===== src/rtl/ps2_keycode_rx.sv =====
// PS/2 keyboard receiver: synchronizes and de-glitches the keyboard lines, decodes
// 11-bit frames (start, 8 data LSB-first, odd parity, stop) and keeps the last two
// valid scan codes in xkey. Receive only; the PS/2 lines are never driven.
module ps2_keycode_rx #(
    parameter int unsigned TIMEOUT_CYCLES = 50000,
    parameter int unsigned FILTER_LEN     = 4
) (
    input  logic        clk,
    input  logic        rst_n,
    input  logic        ps2_clk,
    input  logic        ps2_data,
    output logic [15:0] xkey,
    output logic        key_valid,
    output logic        frame_err,
    output logic        busy
);

    localparam logic [1:0] IDLE   = 2'd0;
    localparam logic [1:0] DATA   = 2'd1;
    localparam logic [1:0] PARITY = 2'd2;
    localparam logic [1:0] STOP   = 2'd3;

    localparam logic [3:0]  FiltLast = 4'(FILTER_LEN - 1);
    localparam logic [15:0] TmoLimit = 16'(TIMEOUT_CYCLES);

    logic [1:0]  clk_sync_q, clk_sync_d;
    logic [1:0]  data_sync_q, data_sync_d;
    logic        filt_q, filt_d;
    logic [3:0]  filt_cnt_q, filt_cnt_d;
    logic [1:0]  state_q, state_d;
    logic [2:0]  bit_cnt_q, bit_cnt_d;
    logic [7:0]  shift_q, shift_d;
    logic        parity_q, parity_d;
    logic [15:0] tmo_q, tmo_d;
    logic [15:0] xkey_q, xkey_d;
    logic        key_valid_q, key_valid_d;
    logic        frame_err_q, frame_err_d;

    logic        clk_s;
    logic        data_s;
    logic        fall;

    assign clk_s  = clk_sync_q[1];
    assign data_s = data_sync_q[1];

    // Two-flop synchronizers and clock glitch filter
    always_comb begin
        clk_sync_d  = {clk_sync_q[0], ps2_clk};
        data_sync_d = {data_sync_q[0], ps2_data};
        filt_d      = filt_q;
        filt_cnt_d  = 4'd0;
        if (clk_s != filt_q) begin
            // Counts consecutive samples disagreeing with the filtered level
            if (filt_cnt_q == FiltLast) begin
                filt_d     = clk_s;
                filt_cnt_d = 4'd0;
            end else begin
                filt_cnt_d = filt_cnt_q + 4'd1;
            end
        end
    end

    // Falling edge of the filtered clock, visible in the cycle the filter switches
    assign fall = filt_q & ~filt_d;

    // Frame decoder, timeout and output pulse generation
    always_comb begin
        state_d     = state_q;
        bit_cnt_d   = bit_cnt_q;
        shift_d     = shift_q;
        parity_d    = parity_q;
        xkey_d      = xkey_q;
        key_valid_d = 1'b0;
        frame_err_d = 1'b0;

        if (state_q == IDLE || fall) begin
            tmo_d = 16'd0;
        end else begin
            tmo_d = tmo_q + 16'd1;
        end

        unique case (state_q)
            IDLE: begin
                if (fall && !data_s) begin
                    state_d   = DATA;
                    bit_cnt_d = 3'd0;
                    shift_d   = 8'd0;
                end
            end
            DATA: begin
                if (fall) begin
                    shift_d   = {data_s, shift_q[7:1]};
                    bit_cnt_d = bit_cnt_q + 3'd1;
                    if (bit_cnt_q == 3'd7) begin
                        state_d = PARITY;
                    end
                end
            end
            PARITY: begin
                if (fall) begin
                    parity_d = data_s;
                    state_d  = STOP;
                end
            end
            STOP: begin
                if (fall) begin
                    state_d = IDLE;
                    if (data_s && (^{shift_q, parity_q})) begin
                        xkey_d      = {xkey_q[7:0], shift_q};
                        key_valid_d = 1'b1;
                    end else begin
                        frame_err_d = 1'b1;
                    end
                end
            end
            default: state_d = IDLE;
        endcase

        // A falling edge in the same cycle takes precedence over the timeout
        if (state_q != IDLE && !fall && tmo_q == TmoLimit) begin
            state_d     = IDLE;
            bit_cnt_d   = 3'd0;
            shift_d     = 8'd0;
            frame_err_d = 1'b1;
        end
    end

    // State registers; line-side flops reset to the idle-high level
    always_ff @(posedge clk) begin
        if (!rst_n) begin
            clk_sync_q  <= 2'b11;
            data_sync_q <= 2'b11;
            filt_q      <= 1'b1;
            filt_cnt_q  <= 4'd0;
            state_q     <= IDLE;
            bit_cnt_q   <= 3'd0;
            shift_q     <= 8'd0;
            parity_q    <= 1'b0;
            tmo_q       <= 16'd0;
            xkey_q      <= 16'd0;
            key_valid_q <= 1'b0;
            frame_err_q <= 1'b0;
        end else begin
            clk_sync_q  <= clk_sync_d;
            data_sync_q <= data_sync_d;
            filt_q      <= filt_d;
            filt_cnt_q  <= filt_cnt_d;
            state_q     <= state_d;
            bit_cnt_q   <= bit_cnt_d;
            shift_q     <= shift_d;
            parity_q    <= parity_d;
            tmo_q       <= tmo_d;
            xkey_q      <= xkey_d;
            key_valid_q <= key_valid_d;
            frame_err_q <= frame_err_d;
        end
    end

    assign xkey      = xkey_q;
    assign key_valid = key_valid_q;
    assign frame_err = frame_err_q;
    assign busy      = (state_q != IDLE);

endmodule

===== config.mk =====
export PLATFORM = asap7
export DESIGN_NAME = ps2_keycode_rx
export DESIGN_NICKNAME = d
export VERILOG_FILES = /design/src/rtl/ps2_keycode_rx.sv
export SDC_FILE = /design/constraint.sdc
export NUM_CORES = 1
export LEC_CHECK = 0
export ABC_AREA = 1
export BUFFER_PORTS_ARGS = -buffer_cell BUFx4_ASAP7_75t_R
export CORE_MARGIN = 3
export CORE_UTILIZATION = 30
export CORNER = TC
export DETAILED_ROUTE_END_ITERATION = 12
export MAX_ROUTING_LAYER = M5
export PLACE_DENSITY = 0.46
export SETUP_SLACK_MARGIN = 40.0
export SLEW_MARGIN = 25
export SYNTH_ARGS = -nofsm -noshare
export SYNTH_HDL_FRONTEND = slang
export SYNTH_SLANG_ARGS = --single-unit

===== constraint.sdc =====
# times in ps, capacitances in fF
create_clock -name clk -period 630 [get_ports clk]
set_input_delay 94.5 -clock clk [delete_from_list [all_inputs] [get_ports clk]]
set_output_delay 94.5 -clock clk [all_outputs]
set_load 2 [all_outputs]

===== asap7_excerpts/config.mk =====
# Excerpt of asap7/config.mk
# The design's config.mk overrides what is set with ?=.
export DONT_USE_CELLS          = *x1p*_ASAP7* *xp*_ASAP7*
export DONT_USE_CELLS          += SDF* ICG*
export IO_PLACER_H             ?= M4
export IO_PLACER_V             ?= M5
export MIN_ROUTING_LAYER       ?= M2
export MIN_CLK_ROUTING_LAYER   ?= M4
export MAX_ROUTING_LAYER       ?= M7

===== asap7_excerpts/tech.lef =====
# Excerpt of asap7/lef/asap7_tech_1x_201209.lef
LAYER M2
  TYPE ROUTING ;
  DIRECTION HORIZONTAL ;
  WIDTH 0.018 ;
  PITCH 0.045 0.036 ;
END M2
LAYER M3
  TYPE ROUTING ;
  DIRECTION VERTICAL ;
  PITCH 0.036 ;
  WIDTH 0.018 ;
END M3
LAYER M4
  TYPE ROUTING ;
  DIRECTION HORIZONTAL ;
  PITCH 0.048 ;
  WIDTH 0.024 ;
END M4
LAYER M5
  TYPE ROUTING ;
  DIRECTION VERTICAL ;
  PITCH 0.048 ;
  WIDTH 0.024 ;
END M5
LAYER M6
  TYPE ROUTING ;
  DIRECTION HORIZONTAL ;
  PITCH 0.064 ;
  WIDTH 0.032 ;
END M6
LAYER M7
  TYPE ROUTING ;
  DIRECTION VERTICAL ;
  PITCH 0.064 ;
  WIDTH 0.032 ;
  TYPE ROUTING ;
  DIRECTION VERTICAL ;
END M7
# Excerpt of asap7/lef/asap7sc7p5t_28_R_1x_220121a.lef
SITE asap7sc7p5t
  CLASS CORE ;
  SIZE 0.054 BY 0.270 ;
END asap7sc7p5t

===== asap7_excerpts/setRC.tcl =====
# Excerpt of asap7/setRC.tcl
# kohm/um and fF/um, for estimates until the routed wires are extracted.
set_layer_rc -layer M2 -resistance 4.62311E-02 -capacitance 1.84542E-01
set_layer_rc -layer M3 -resistance 3.63251E-02 -capacitance 1.53955E-01
set_layer_rc -layer M4 -resistance 2.03083E-02 -capacitance 1.89434E-01
set_layer_rc -layer M5 -resistance 1.93005E-02 -capacitance 1.71593E-01
set_layer_rc -layer M6 -resistance 1.18619E-02 -capacitance 1.76146E-01
set_layer_rc -layer M7 -resistance 1.25311E-02 -capacitance 1.47030E-01
set_wire_rc -signal -resistance 3.23151E-02 -capacitance 1.73323E-01
set_wire_rc -clock -resistance 5.13971E-02 -capacitance 1.44549E-01

===== asap7_excerpts/cells.lib =====
/* Parts of the Liberty data used for synthesis and timing (excerpt, values as in the source). It
   holds, for a selection of cell families, the type with the most instances after synthesis (run
   1). It also covers part of the worst setup path after layout (run 1). Some of that path's arcs
   have their delay table, with only the index points near the path's slews and loads. Further
   tables are examples, with their first few index points only. All files have the units and
   conditions of the first. Everything else is left out. */
/* asap7/lib/NLDM/asap7sc7p5t_AO_RVT_TT_nldm_211120.lib.gz */
library (asap7sc7p5t_AO_RVT_TT_nldm_211120) {
  delay_model : table_lookup;
  capacitive_load_unit (1,ff);
  leakage_power_unit : "1pW";
  time_unit : "1ps";
  voltage_unit : "1V";
  nom_temperature : 25;
  nom_voltage : 0.7;
  operating_conditions (PVT_0P7V_25C) {
    process : 1;
    temperature : 25;
    voltage : 0.7;
  }
  lu_table_template (delay_template_7x7_x1) {
    variable_1 : input_net_transition;
    variable_2 : total_output_net_capacitance;
  }
  cell (AOI21x1_ASAP7_75t_R) {
    area : 0.11664;
    pin (Y) {
      direction : output;
      function : "(!A1 * !B) + (!A2 * !B)";
      timing () {
        related_pin : "A1";
        timing_sense : negative_unate;
        timing_type : combinational;
        cell_fall (delay_template_7x7_x1) {
          index_1 ("20, 40");
          index_2 ("0.36, 0.72, 1.44");
          values ( \
            "10.8871, 12.3065, 14.8763", \
            "13.9507, 15.9235, 19.3821" \
          );
        }
      }
    }
    pin (A1) {
      direction : input;
      capacitance : 1.11252;
    }
    pin (A2) {
      direction : input;
      capacitance : 0.963289;
    }
    pin (B) {
      direction : input;
      capacitance : 1.13437;
    }
  }
}
/* asap7/lib/NLDM/asap7sc7p5t_INVBUF_RVT_TT_nldm_220122.lib.gz */
library (asap7sc7p5t_INVBUF_RVT_TT_nldm_211120) {
  lu_table_template (delay_template_7x7_x1) {
    variable_1 : input_net_transition;
    variable_2 : total_output_net_capacitance;
  }
  cell (INVx1_ASAP7_75t_R) {
    area : 0.04374;
    leakage_power () {
      value : 51.1588;
    }
    pin (Y) {
      direction : output;
      function : "!A";
      timing () {
        related_pin : "A";
        timing_sense : negative_unate;
        timing_type : combinational;
        cell_rise (delay_template_7x7_x1) {
          index_1 ("10, 20");
          index_2 ("1.44, 2.88, 5.76");
          values ( \
            "11.6159, 17.3129, 28.738", \
            "15.2686, 21.1646, 32.4575" \
          );
        }
      }
    }
    pin (A) {
      direction : input;
      capacitance : 0.619928;
    }
  }
}
/* asap7/lib/NLDM/asap7sc7p5t_OA_RVT_TT_nldm_211120.lib.gz */
library (asap7sc7p5t_OA_RVT_TT_nldm_211120) {
  lu_table_template (delay_template_7x7_x1) {
    variable_1 : input_net_transition;
    variable_2 : total_output_net_capacitance;
  }
  cell (OAI21x1_ASAP7_75t_R) {
    area : 0.11664;
    pin (Y) {
      direction : output;
      function : "(!A1 * !A2) + (!B)";
      timing () {
        related_pin : "A1";
        timing_sense : negative_unate;
        timing_type : combinational;
        cell_rise (delay_template_7x7_x1) {
          index_1 ("80, 160");
          index_2 ("0.72, 1.44, 2.88");
          values ( \
            "25.6414, 30.8957, 39.9554", \
            "34.0132, 41.0289, 53.0984" \
          );
        }
      }
    }
    pin (A1) {
      direction : input;
      capacitance : 1.1124;
    }
    pin (A2) {
      direction : input;
      capacitance : 0.952497;
    }
    pin (B) {
      direction : input;
      capacitance : 1.25069;
    }
  }
}
/* asap7/lib/NLDM/asap7sc7p5t_SEQ_RVT_TT_nldm_220123.lib */
library (asap7sc7p5t_SEQ_RVT_TT_nldm_220123) {
  lu_table_template (delay_template_7x7) {
    variable_1 : input_net_transition;
    variable_2 : total_output_net_capacitance;
  }
  power_lut_template (passive_power_template_7x1) {
    variable_1 : input_transition_time;
  }
  cell (DFFHQNx1_ASAP7_75t_R) {
    area : 0.2916;
    leakage_power () {
      value : 229.737;
    }
    pin (QN) {
      direction : output;
      function : "IQN";
      timing () {
        related_pin : "CLK";
        timing_sense : non_unate;
        timing_type : rising_edge;
        cell_fall (delay_template_7x7) {
          index_1 ("5, 10, 20, 40");
          index_2 ("2.88, 5.76");
          values ( \
            "58.9449, 71.3712", \
            "60.6831, 73.1098", \
            "63.9543, 76.3841", \
            "69.5821, 82.014" \
          );
        }
      }
    }
    pin (CLK) {
      direction : input;
      capacitance : 0.474736;
      internal_power () {
        when : "(!D * !QN)";
        fall_power (passive_power_template_7x1) {
          index_1 ("5, 10, 20");
          values ( \
            "0.573837, 0.570405, 0.564506" \
          );
        }
      }
    }
    pin (D) {
      direction : input;
      capacitance : 0.558822;
    }
    ff (IQN,IQNN) {
      clocked_on : "CLK";
      next_state : "!D";
    }
  }
}
/* asap7/lib/NLDM/asap7sc7p5t_SIMPLE_RVT_TT_nldm_211120.lib.gz */
library (asap7sc7p5t_SIMPLE_RVT_TT_nldm_211120) {
  lu_table_template (delay_template_7x7_x1) {
    variable_1 : input_net_transition;
    variable_2 : total_output_net_capacitance;
  }
  power_lut_template (power_template_7x7_x1) {
    variable_1 : input_transition_time;
    variable_2 : total_output_net_capacitance;
  }
  cell (AND3x1_ASAP7_75t_R) {
    area : 0.08748;
    pin (Y) {
      direction : output;
      function : "(A * B * C)";
      timing () {
        related_pin : "A";
        timing_sense : positive_unate;
        timing_type : combinational;
        cell_rise (delay_template_7x7_x1) {
          index_1 ("20, 40");
          index_2 ("11.52, 23.04");
          values ( \
            "70.9473, 116.391", \
            "75.9972, 121.454" \
          );
        }
      }
    }
    pin (A) {
      direction : input;
      capacitance : 0.589755;
    }
    pin (B) {
      direction : input;
      capacitance : 0.553015;
    }
    pin (C) {
      direction : input;
      capacitance : 0.55229;
    }
  }
  cell (NAND2x1_ASAP7_75t_R) {
    area : 0.08748;
    leakage_power () {
      value : 91.2355;
    }
    pin (Y) {
      direction : output;
      function : "(!A) + (!B)";
      timing () {
        related_pin : "A";
        timing_sense : negative_unate;
        timing_type : combinational;
        cell_fall (delay_template_7x7_x1) {
          index_1 ("10, 20, 40, 80");
          index_2 ("1.44, 2.88");
          values ( \
            "10.9406, 15.108", \
            "13.1409, 17.5877", \
            "16.3091, 21.5071", \
            "20.5129, 27.1652" \
          );
        }
      }
    }
    pin (A) {
      direction : input;
      capacitance : 0.990183;
    }
    pin (B) {
      direction : input;
      capacitance : 0.990331;
    }
  }
  cell (NOR2x1_ASAP7_75t_R) {
    area : 0.08748;
    leakage_power () {
      value : 82.0628;
    }
    pin (Y) {
      direction : output;
      function : "(!A * !B)";
      timing () {
        related_pin : "B";
        timing_sense : negative_unate;
        timing_type : combinational;
        cell_rise (delay_template_7x7_x1) {
          index_1 ("40, 80");
          index_2 ("1.44, 2.88");
          values ( \
            "20.4139, 27.8606", \
            "26.358, 36.3008" \
          );
        }
      }
      internal_power () {
        related_pin : "B";
        rise_power (power_template_7x7_x1) {
          index_1 ("5, 10, 20");
          index_2 ("0.72, 1.44");
          values ( \
            "0.228081, 0.232551", \
            "0.22085, 0.227728", \
            "0.215885, 0.21955" \
          );
        }
      }
    }
    pin (A) {
      direction : input;
      capacitance : 1.00136;
    }
    pin (B) {
      direction : input;
      capacitance : 1.01718;
    }
  }
}

# ---- Word-level counts from Yosys, hierarchy flattened
# Index checks and enable logic that the tools add are counted.
dict set report op_classes {
  n_addsub 3
  eq_ne 12
  n_mux 19
  n_bitwise 4
  n_reduce_logical 19
}
# operator n
set op_table {}
lappend op_table {{$add 16x1->16 const B} 1}
lappend op_table {{$eq 16x16->1 const B} 1}
lappend op_table {{$mux 8} 2}
lappend op_table {{$pmux 8 s2} 1}
lappend op_table {{$mux 2} 5}
lappend op_table {{$reduce_and 3->1} 3}
lappend op_table {{$reduce_xor 9->1} 1}
lappend op_table {{$ne 2x2->1 const B} 4}
lappend op_table {{$pmux 2 s4} 1}
lappend op_table {{$mux 1} 7}
lappend op_table {{$mux 3} 2}
lappend op_table {{$pmux 3 s2} 1}
lappend op_table {{$reduce_and 5->1} 1}
lappend op_table {{$add 4x1->4 const B} 1}
lappend op_table {{$eq 2x2->1 const B} 2}
lappend op_table {{$eq 4x2->1 const B} 1}
lappend op_table {{$logic_and 1x1->1} 4}
lappend op_table {{$reduce_bool 2->1} 2}
lappend op_table {{$reduce_or 2->1} 2}
lappend op_table {{$add 3x1->3 const B} 1}
lappend op_table {{$eq 3x3->1 const B} 1}
lappend op_table {{$not 1->1} 3}
lappend op_table {{$reduce_or 3->1} 1}
lappend op_table {{$eq 2x1->1 const B} 1}
lappend op_table {{7 further kinds} 8}
dict set report totals {
  ff_bits 57
  in_bits 4
  output_inout_bits 19
  wordCells 69
}

# ---- Logic depth before layout (Yosys ltp)
# Gate-level depths: netlist (run 1).
dict set report depth {
  ltp_word 9
  ltp_mapped 10
  ltp_nobuf 8
}

# ---- Worst setup path before layout (run 1)
# Ideal clock, no wire load.
dict set report synth_timing {
  kind {flip-flop to flip-flop}
  start {reg filt_cnt_q[0]}
  end {reg xkey_q[10], in the netlist xkey[10]}
  setup_ps 21.4
  arrival_ps 248.3
  t_required_ps 608.6
  slack_ps 360.3
  path_stages_with_launch 10
  n_path_buf 2
  period_less_slack_ps 269.7
  cell_sequence {DFFHQNx1 -> NOR2x1 -> NAND2x1 -> INVx1 -> AND3x1 -> BUFx4f -> INVx2 -> BUFx6f -> OAI21x1 -> AOI21x1}
}
dict set report synth_between {
  elab_chain_cells 6
}
# element line
set synth_rtl {}
lappend synth_rtl {{start: declaration} 29} ;# logic [3:0] filt_cnt_q, filt_cnt_d;
lappend synth_rtl {{start signal: assignment} 147} ;# filt_cnt_q <= filt_cnt_d;
lappend synth_rtl {{$eq 4x2->1} 54} ;# if (filt_cnt_q == FiltLast) begin
lappend synth_rtl {{$mux 1} 54}
lappend synth_rtl {{$mux 1} 52} ;# if (clk_s != filt_q) begin
lappend synth_rtl {{$not 1->1} 64} ;# assign fall = filt_q & ~filt_d;
lappend synth_rtl {{$and 1x1->1} 64}
lappend synth_rtl {{$reduce_and 3->1 (no line)} n/a}
lappend synth_rtl {{end signal: assignment} 153} ;# xkey_q <= xkey_d;
lappend synth_rtl {{end: declaration} 35} ;# logic [15:0] xkey_q, xkey_d;
# No other way between the ends.
# A chain may end at the register's enable or synchronous reset.

# ---- Final worst setup path (run 1)
dict set report layout_timing {
  start {reg filt_cnt_q[1]}
  end {reg xkey_q[13], in the netlist xkey[13]}
}
# The elaborated chain is that of the path after synthesis.

# ---- The excerpt's cells in the synthesized netlist (run 1)
# cell n area_um2
set synth_cells_by_type {}
lappend synth_cells_by_type {DFFHQNx1 57 16.621}
lappend synth_cells_by_type {INVx1 46 2.012}
lappend synth_cells_by_type {NOR2x1 35 3.062}
lappend synth_cells_by_type {NAND2x1 24 2.100}
lappend synth_cells_by_type {AOI21x1 22 2.566}
lappend synth_cells_by_type {OAI21x1 22 2.566}
lappend synth_cells_by_type {AND3x1 19 1.662}
lappend synth_cells_by_type {{other types (23)} 115 13.822}
lappend synth_cells_by_type {total 340 44.411}

# ---- Cell delays on the worst setup path of the routed design (run 1)
# With extracted wires. A load is pins plus wire; the timer also models wire resistance, so a delay can differ from the table's value at that load.
dict set report layout_path_start {
  kind {flip-flop to flip-flop}
  launch_clock_arrival_ps 61.4
}
# cell arc edge_in_out wire_delay_in_ps in_slew_ps load_fF arc_delay_ps
set layout_arcs {}
lappend layout_arcs {DFFHQNx1 CLK->QN rise->fall 0.0 19.7 3.66 67.1}
lappend layout_arcs {NOR2x1 B->Y fall->rise 0.4 41.2 2.65 26.8}
lappend layout_arcs {NAND2x1 A->Y rise->fall 0.1 33.9 2.10 17.6}
lappend layout_arcs {INVx1 A->Y fall->rise 0.1 19.6 1.90 17.0}
lappend layout_arcs {AND3x1 A->Y rise->rise 0.1 21.6 22.30 111.4}
lappend layout_arcs {INVx2 A->Y rise->fall 3.8 211.1 19.06 88.5}
lappend layout_arcs {OAI21x1 A1->Y fall->rise 5.1 122.0 1.18 34.0}
lappend layout_arcs {AOI21x1 A1->Y rise->fall 0.1 38.8 0.63 15.2}
dict set report layout_capture {
  arrival_ps 448.7
  t_required_ps 685.8
  slack_ps 237.1
}

==> impl_metrics.yaml, run 1 <==
route:
  drc: 0
  viasPerCell: 5.71
  antenna_left: 0
  wirelength_um: 730
  via_count: 2615
  first_pass_iters: 2
  first_iter_violations: 53
  avgRoutedWirePerCell_um: 1.59
yosys:
  synth_seq_area_share_pct: 37.4
  netlist_instances: 340
  ys_ff_latch: 57
  synth.avg_cell_area_um2: 0.131
  syn-num-nets: 344
  yosysWarnings: 1
  synth_cell_types: 30
  syn_area_um2: 44.4
  async_reset_ff_share_pct: 0
  synth_flop_cell: "DFFHQNx1"
sta:
  maxSlewViolCount: 0
  post-route-worst-setup-slack_ps: 237
  rsz0062_at_grt: "no"
  fmax_mhz: 2550
  fin_crit_sh_pct: 62.4
  worst_slew_pin_slew_ps: 211
  fin_tns_setup_ps: 0
  timing.slew.headroom_pct: 33.9
  final-setup-viol-count: 0
  timing.final.crit_period_ps: 393
  hold_viol: 0
  fin_skew_ps: 3.68
clock_network:
  clk_pin_slew_ps: 20
  cts_setup_buffers: 0
  clock_latency_ps: 61
  clock_sinks: 57
  cts_resized: 0
  cts_root_buf: "BUFx4"
  ctsHoldBuffers: 0
  tritoncts: "built"
  htreeDepth: 3
  cts_inserted_buffers: 9
  clockBufferDepth: 2
global_routing:
  grt_overflow: 0
  grt.total_usage_pct: 3.76
  m2_usage_pct: 6.08
  use_m3_pct: 5.53
  top_usage_layer: "M2"
  m4_usage_pct: 1.67
  grt_pass1_vias: 2556
  grt_first_pass_wirelength_mm: 1.20
  grt_max_degree: 19
worst_setup_path:
  startpoint_type: "flop"
  crit_fanout: 17
  ff2ff_path_depth: 7
  cp-end-kind: "flop"
  criticalPathCategory: "flop to flop"
  required_ps: 686
  critPathArrivalTime_ps: 449
  r2r-start: "filt_cnt_q[1]$_SDFF_PP0_"
  ff2ff_setup_slack_ps: 237
  rr_endpoint: "xkey[13]$_SDFFE_PN0P_"
floorplanning:
  fp.dieW_um: 18.2
  boundaryPins: 23
  core_um2: 144
  fp.dieArea_um2: 330
  rows: 44
  start_util_pct: 30.9
  die_h_um: 18.2
flow_run:
  cap_violations: 0
placement:
  post-place-ws_ps: 239
  dpl.cell_count: 440
  io_buffers: 22
  dp_hpwl_um: 570
  gp_congestion: 0.529
worst_hold_path:
  min_path_cells: 1
  holdPathEnd: "clk_sync_q[1]$_SDFF_PN1_"
  min-delay-start: "clk_sync_q[0]$_SDFF_PN1_"
  hp-class: "flop to flop"
finish:
  antenna_cells: 0
  stdcell_count: 458
  syn_to_final_growth_pct: 12.9
  nFillCells: 693
  fin_nets: 369
  drive_gt1_share_pct: 25.4
power:
  vdd_drop_max_mv: 0.928
  power-per-cell-area_nw_per_um2: 3930
  p_leak_nw: 47.6
status:
  status: "finished clean"
==> state kept, by name, indices dropped and copies added, names as in the netlist <==
register and flops:
xkey 16, clk_sync_q 2, data_sync_q 2, parity_q 1, frame_err 1, state_q 2
filt_cnt_q 4, filt_q 1, bit_cnt_q 3, shift_q 8, tmo_q 16, key_valid 1
==> worst max-delay path by stage <==
stage               depth (start not counted)                     to                      from  slack, ps
detailed placement                          7   xkey[0]$_SDFFE_PN0P_  filt_cnt_q[0]$_SDFF_PP0_        239
floorplan                                   9  xkey[10]$_SDFFE_PN0P_  filt_cnt_q[0]$_SDFF_PP0_        360
CTS                                         7   xkey[4]$_SDFFE_PN0P_  filt_cnt_q[0]$_SDFF_PP0_        232
global placement                            7   xkey[6]$_SDFFE_PN0P_  filt_cnt_q[0]$_SDFF_PP0_        242
global route                                7   xkey[8]$_SDFFE_PN0P_  filt_cnt_q[0]$_SDFF_PP0_        212
finish                                      7  xkey[13]$_SDFFE_PN0P_  filt_cnt_q[1]$_SDFF_PP0_        237
==> final cells by class <==
type                       instances  area [µm²]  share of cell area, %
clock inverter                     1      0.0729                  0.145
tap                               88        2.57                   5.12
sequential                        57        16.6                   33.1
timing repair buffer              26        2.83                   5.64
clock buffer                      15        1.66                   3.31
inverter                          56        2.60                   5.18
multi-input combinational        215        23.8                   47.5
==> Yosys cell counts (7+ instances only) <==
cell	instances	area, µm²
AND2x2	7	0.612
NOR2x1	35	3.06
AOI21x1	22	2.57
INVx2	10	0.583
AO21x1	7	0.612
AOI22x1	8	1.17
NAND3x1	18	2.89
INVx1	46	2.01
DFFHQNx1	57	16.6
XOR2x2	13	2.08
OAI21x1	22	2.57
OA21x2	8	0.816
NAND2x1	24	2.10
OR3x1	8	0.700
OR4x1	8	0.816
AND3x1	19	1.66
==> report_power, final <==
group | total [mW] | internal [mW] | switching (mW)
combinational | 0.00405 | 0.00153 | 0.00248
clock | 0.0856 | 0.0469 | 0.0387
sequential | 0.107 | 0.107 | 0.000453
total | 0.197 | 0.155 | 0.0416
==> per-layer routing <==
metal / up-vias / wire [µm]
M7: - / 0
M4: 16 / 41
M1: 1148 / -
M2: 1401 / 326
M3: 50 / 346
M6: 0 / 0
M5: 0 / 14
==> per-stage QoR <==
stage | hold WS [ps] | area, µm² | util [%] | power, mW
6_report | 46.1 | 50.1 | 34.9 | 0.197
5_1_grt | 47.3 | 50.1 | 34.9 | 0.203
4_1_cts | 46.1 | 49.8 | 34.7 | 0.199
3_5_place_dp | 46.2 | 48.1 | 33.5 | 0.115
3_3_place_gp | 46.3 | 47.8 | 33.3 | 0.115
2_1_floorplan | 45.7 | 44.4 | - | 0.115
==> worst max-delay path: stages (launching register included) <==
cell      delay (ps)
DFFHQNx1          67
NOR2x1            27
NAND2x1           18
INVx1             17
AND3x1           111
INVx2             89
OAI21x1           34
AOI21x1           15
==> cell usage in the layout, fill, tap and decap left out <==
master and n:
AND3x1 19, AO21x1 7, NAND3x1 18, OR3x1 8, BUFx10 2, XNOR2x2 4, BUFx6f 4, OA211x2 1
AND3x2 1, AND3x4 1, NOR2x1 35, DFFHQNx1 57, XOR2x1 1, XOR2x2 13, OR4x1 8, OR2x2 4
OA21x2 8, AOI21x1 22, BUFx4 31, INVx3 1, BUFx2 3, NAND2x2 3, AOI22x1 8, AND2x2 7
INVx2 10, OR5x1 1, INVx1 46, BUFx4f 1, OAI21x1 22, NAND2x1 24
==> kinds of logic after synthesis <==
family                 share of synthesized area (%)
XOR/XNOR                                        6.53
buffers and inverters                           9.00
AO/OA/AOI/OAI                                   17.7
flip-flops                                      37.4
AND/OR/NAND/NOR                                 29.4
No activity file was read; power rests on OpenSTA's default activity.
==> inputs of run 2 (changes only) <==
PLACE_DENSITY = 0.47   (was 0.46)
clock period = 320 ps   (was 630 ps; I/O delays follow)
==> impl_metrics.yaml, run 2 (same netlist as run 1, synthesis figures left out) <==
status:
  status: "finished clean"
route:
  drc: 0
  avgRoutedWirePerCell_um: 1.61
  via_count: 2663
  viasPerCell: 5.71
  antenna_left: 0
  wirelength_um: 750
  first_iter_violations: 51
  first_pass_iters: 2
clock_network:
  ctsHoldBuffers: 0
  clockBufferDepth: 2
  htreeDepth: 3
  clock_sinks: 57
  tritoncts: "built"
  clk_pin_slew_ps: 19
  clock_latency_ps: 62
  cts_inserted_buffers: 9
  cts_root_buf: "BUFx4"
sta:
  fin_crit_sh_pct: 84.0
  timing.slew.headroom_pct: 70.9
  maxSlewViolCount: 0
  final-setup-viol-count: 0
  fmax_mhz: 3720
  fin_skew_ps: 4.18
  timing.final.crit_period_ps: 269
  rsz0062_at_grt: "no"
  fin_tns_setup_ps: 0
  hold_viol: 0
  worst_slew_pin_slew_ps: 93.2
worst_hold_path:
  hp-class: "primary input to flop"
  min-delay-start: "rst_n"
  min_path_cells: 2
floorplanning:
  start_util_pct: 30.9
  die_h_um: 18.2
  boundaryPins: 23
  rows: 44
  fp.dieArea_um2: 330
  fp.dieW_um: 18.2
  core_um2: 144
worst_setup_path:
  slowest_delay_ps: 65
  crit_fanout: 6
  crit_chain: "INVx1 > NAND2x1 > OR3x1 > NOR2x1 > INVx1 > OR3x1 > NAND2x1 > AND3x1"
  critPathArrivalTime_ps: 320
  startpoint: "tmo_q[0]$_SDFF_PP0_"
  criticalPathCategory: "flop to flop"
  cp-end-kind: "flop"
  ff2ff_setup_slack_ps: 51
  required_ps: 371
  r2r-start: "tmo_q[0]$_SDFF_PP0_"
  startpoint_type: "flop"
  ff2ff_path_depth: 8
  crit_slowest_cell: "DFFHQNx1"
global_routing:
  m2_usage_pct: 7.18
  grt_max_degree: 18
  grt_first_pass_wirelength_mm: 1.24
  m4_usage_pct: 1.71
  grt_pass1_vias: 2528
  grt_overflow: 0
  top_usage_layer: "M2"
  grt.total_usage_pct: 3.86
  use_m3_pct: 4.79
finish:
  drive_gt1_share_pct: 27.2
  finalCoreUtilization_pct: 35.6
  fin_nets: 377
  final_cell_mix: "DFFHQNx1 (56), INVx1 (46), NOR2x1 (35)"
  stdcell_count: 466
  nFillCells: 716
  final_common_cell: "DFFHQNx1"
  syn_to_final_growth_pct: 15.2
  antenna_cells: 0
power:
  vdd_drop_max_mv: 1.87
  power-per-cell-area_nw_per_um2: 8170
  p_leak_nw: 49.8
placement:
  gp_congestion: 0.552
  dp_hpwl_um: 555
  io_buffers: 22
  dpl.cell_count: 445
flow_run:
  cap_violations: 0
[run 2: cell types whose count changed in the layout (fill, tap and decap cells not counted)]
cell and delta:
AND2x2 -1, INVx3 +1, AND2x4 +1, BUFx6f -2, DFFHQNx1 -1, BUFx10 +3, DFFHQNx2 +1, BUFx4f -1
BUFx2 -3, BUFx3 +10
[run 2: final timing paths]
path | to
max | tmo_q[10]$_SDFF_PP0_
min | data_sync_q[1]$_SDFF_PN1_
max reg2reg | tmo_q[10]$_SDFF_PP0_
min reg2reg | data_sync_q[1]$_SDFF_PN1_
[run 2: critical path: cells and delay by family (launching register included)]
| kind | cells | cell delay, ps |
|---|---|---|
| buffers and inverters | 2 | 40 |
| DFF | 1 | 65 |
| and+or+nand+nor | 6 | 153 |
[run 2: metal layers]
layer	routed length, µm	vias to the layer above
M7	0	-
M4	55	13
M1	-	1162
M5	16	0
M3	312	67
M6	0	0
M2	365	1421
[run 2: where the power goes]
part,switching [mW],total [mW],internal (mW)
Combinational,0.00527,0.00822,0.00291
Sequential,0.000499,0.211,0.210
Clock,0.0809,0.199,0.118
Total,0.0866,0.418,0.331
[run 2: metrics by stage]
stage	area, µm²	power (mW)	hold slack [ps]	setup WS [ps]
after global placement	48.5	0.228	45.9	38.3
after CTS	50.6	0.422	9.27	42.7
after global routing	51.1	0.430	7.38	40.0
after detailed placement	48.5	0.228	46.3	32.9
after floorplan	44.4	0.226	45.7	50.3
final	51.1	0.418	11.8	51.0
[run 2: timing repair]
action / 4_1_cts / 5_1_grt
setup buffers: 0 / 5
pin swaps: 0 / 1
endpoints found under the setup margin: 2 / 28
gates resized for setup: 1 / 1
[run 2: final cells by class]
| cell class | instances | area [µm²] | area share (%) |
|---|---|---|---|
| clock buffer | 14 | 1.94 | 3.79 |
| clock inverter | 2 | 0.146 | 0.285 |
| inverter | 56 | 2.60 | 5.07 |
| multi-input combinational | 215 | 23.9 | 46.6 |
| sequential | 57 | 16.6 | 32.5 |
| tap | 88 | 2.57 | 5.02 |
| timing repair buffer | 34 | 3.41 | 6.67 |
==> inputs of run 3 (changes only) <==
clock period = 230 ps   (was 320 ps; I/O delays follow)
==> impl_metrics.yaml, run 3 (same netlist as run 1, synthesis figures left out) <==
global_routing:
  grt_overflow: 0
  grt_first_pass_wirelength_mm: 1.38
  grt_max_degree: 17
  grt.total_usage_pct: 4.25
  grt_pass1_vias: 2838
worst_setup_path:
  startpoint_type: "flop"
  startpoint: "shift_q[2]$_SDFFE_PP0P_"
  ff2ff_setup_slack_ps: -31
  rr_endpoint: "xkey[4]$_SDFFE_PN0P_"
  cp-end-kind: "flop"
  crit_fanout: 5
  required_ps: 277
  criticalPathCategory: "flop to flop"
  r2r-start: "shift_q[2]$_SDFFE_PP0P_"
  cp-endpoint: "xkey[4]$_SDFFE_PN0P_"
  ff2ff_path_depth: 9
  critPathArrivalTime_ps: 308
route:
  antenna_left: 0
  wl_m2_um: 380
  first_pass_iters: 4
  drc: 0
  wirelength_um: 825
  m3_length_um: 377
  viasPerCell: 5.45
  dr_wl_m4_um: 45
  via_count: 3006
  avgRoutedWirePerCell_um: 1.49
  first_iter_violations: 57
status:
  status: "complete, but fails checks"
  violations: "setup timing"
sta:
  fin_crit_sh_pct: 113
  fin_skew_ps: 4.13
  post-route-worst-setup-slack_ps: -30.8
  final-setup-viol-count: 39
  hold_viol: 0
  worst_slew_pin_slew_ps: 85.8
  timing.final.crit_period_ps: 261
  timing.slew.headroom_pct: 73.2
  maxSlewViolCount: 0
  fmax_mhz: 3830
  rsz0062_at_grt: "yes"
floorplanning:
  fp.dieW_um: 18.2
  core_um2: 144
  die_h_um: 18.2
  start_util_pct: 30.9
  fp.dieArea_um2: 330
  boundaryPins: 23
  rows: 44
placement:
  io_buffers: 22
  dpl-instance-area_um2: 54.1
  post-place-ws_ps: -32.9
  dp_hpwl_um: 624
  dpl.cell_count: 495
  gp_congestion: 0.561
power:
  vdd_drop_max_mv: 3.28
  power-per-cell-area_nw_per_um2: 9200
  p_leak_nw: 74.8
worst_hold_path:
  hp-class: "primary input to flop"
clock_network:
  clock_latency_ps: 62
  clk_pin_slew_ps: 21
  clock_sinks: 57
  cts_root_buf: "BUFx4"
  clockBufferDepth: 2
  htreeDepth: 3
  cts_inserted_buffers: 9
  tritoncts: "built"
finish:
  drive_gt1_share_pct: 47.4
  fin_nets: 463
  nFillCells: 726
  stdcell_count: 552
  design_area_um2: 62.1
  final_common_cell: "BUFx3"
  finalCoreUtilization_pct: 43.2
  antenna_cells: 0
  syn_to_final_growth_pct: 39.9
  final_cell_mix: "BUFx3 (76), DFFHQNx1 (56), INVx1 (34)"
flow_run:
  cap_violations: 0
run 3: how the worst min path moves through the flow:
stage                        startpoint                        end  slack, ps  cells after the start
2_1_floorplan                   ps2_clk   clk_sync_q[0]$_SDFF_PN1_         45                      1
3_3_place_gp   clk_sync_q[0]$_SDFF_PN1_   clk_sync_q[1]$_SDFF_PN1_         48                      1
3_5_place_dp   clk_sync_q[0]$_SDFF_PN1_   clk_sync_q[1]$_SDFF_PN1_         48                      1
4_1_cts                         ps2_clk   clk_sync_q[0]$_SDFF_PN1_        0.2                      2
5_1_grt                           rst_n   clk_sync_q[1]$_SDFF_PN1_         11                      3
6_report                          rst_n  data_sync_q[1]$_SDFF_PN1_         13                      3
run 3: final cells by class:
class / instances / area, µm² / share of cell area [%]
inverter: 56 / 2.95 / 4.74
sequential: 57 / 16.6 / 26.8
clock inverter: 3 / 0.219 / 0.352
timing repair buffer: 120 / 12.4 / 19.9
clock buffer: 13 / 1.75 / 2.82
multi-input combinational: 215 / 25.6 / 41.3
tap: 88 / 2.57 / 4.13
run 3: what timing repair did:
action                                 4_1_cts  5_1_grt
endpoints found under the hold margin        3        1
setup endpoints to repair                   68       69
setup buffers                               24       12
hold buffers                                 2        1
resized for setup                           44       23
pin swaps                                   29       16
gates cloned                                 2        0
run 3: power by group:
| group | leakage, nW | internal [mW] | switching [mW] |
|---|---|---|---|
| Clock | 2.53 | 0.148 | 0.114 |
| Combinational | 59.8 | 0.00661 | 0.00906 |
| Sequential | 12.5 | 0.293 | 0.000592 |
run 3: per-stage QoR:
stage	TNS [ps]	hold WS [ps]	total power, mW
final	-718	13.4	0.571
after global routing	-1098	11.2	0.588
after CTS	-720	0.214	0.577
after detailed placement	-778	47.5	0.319
after global placement	-758	47.6	0.319
after floorplan	-670	45.2	0.315
run 3: worst max-delay path, stage by stage (launching register included):
cell and delay [ps]:
DFFHQNx1 64, XNOR2x2 46, NAND2x2 18, NAND2x2 15, INVx2 10, NAND3x1 11, AOI21x1 25, BUFx6f 30
NAND3x2 10, AOI21x1 13
run 3: layer usage:
metal,up-vias,part of all wire [%],track usage [%]
M1,1332,-,-
M2,1591,46,7.64
M3,63,46,5.80
M4,20,5.5,1.61
M5,0,2.5,0.909
M6,0,0,-
M7,-,0,-
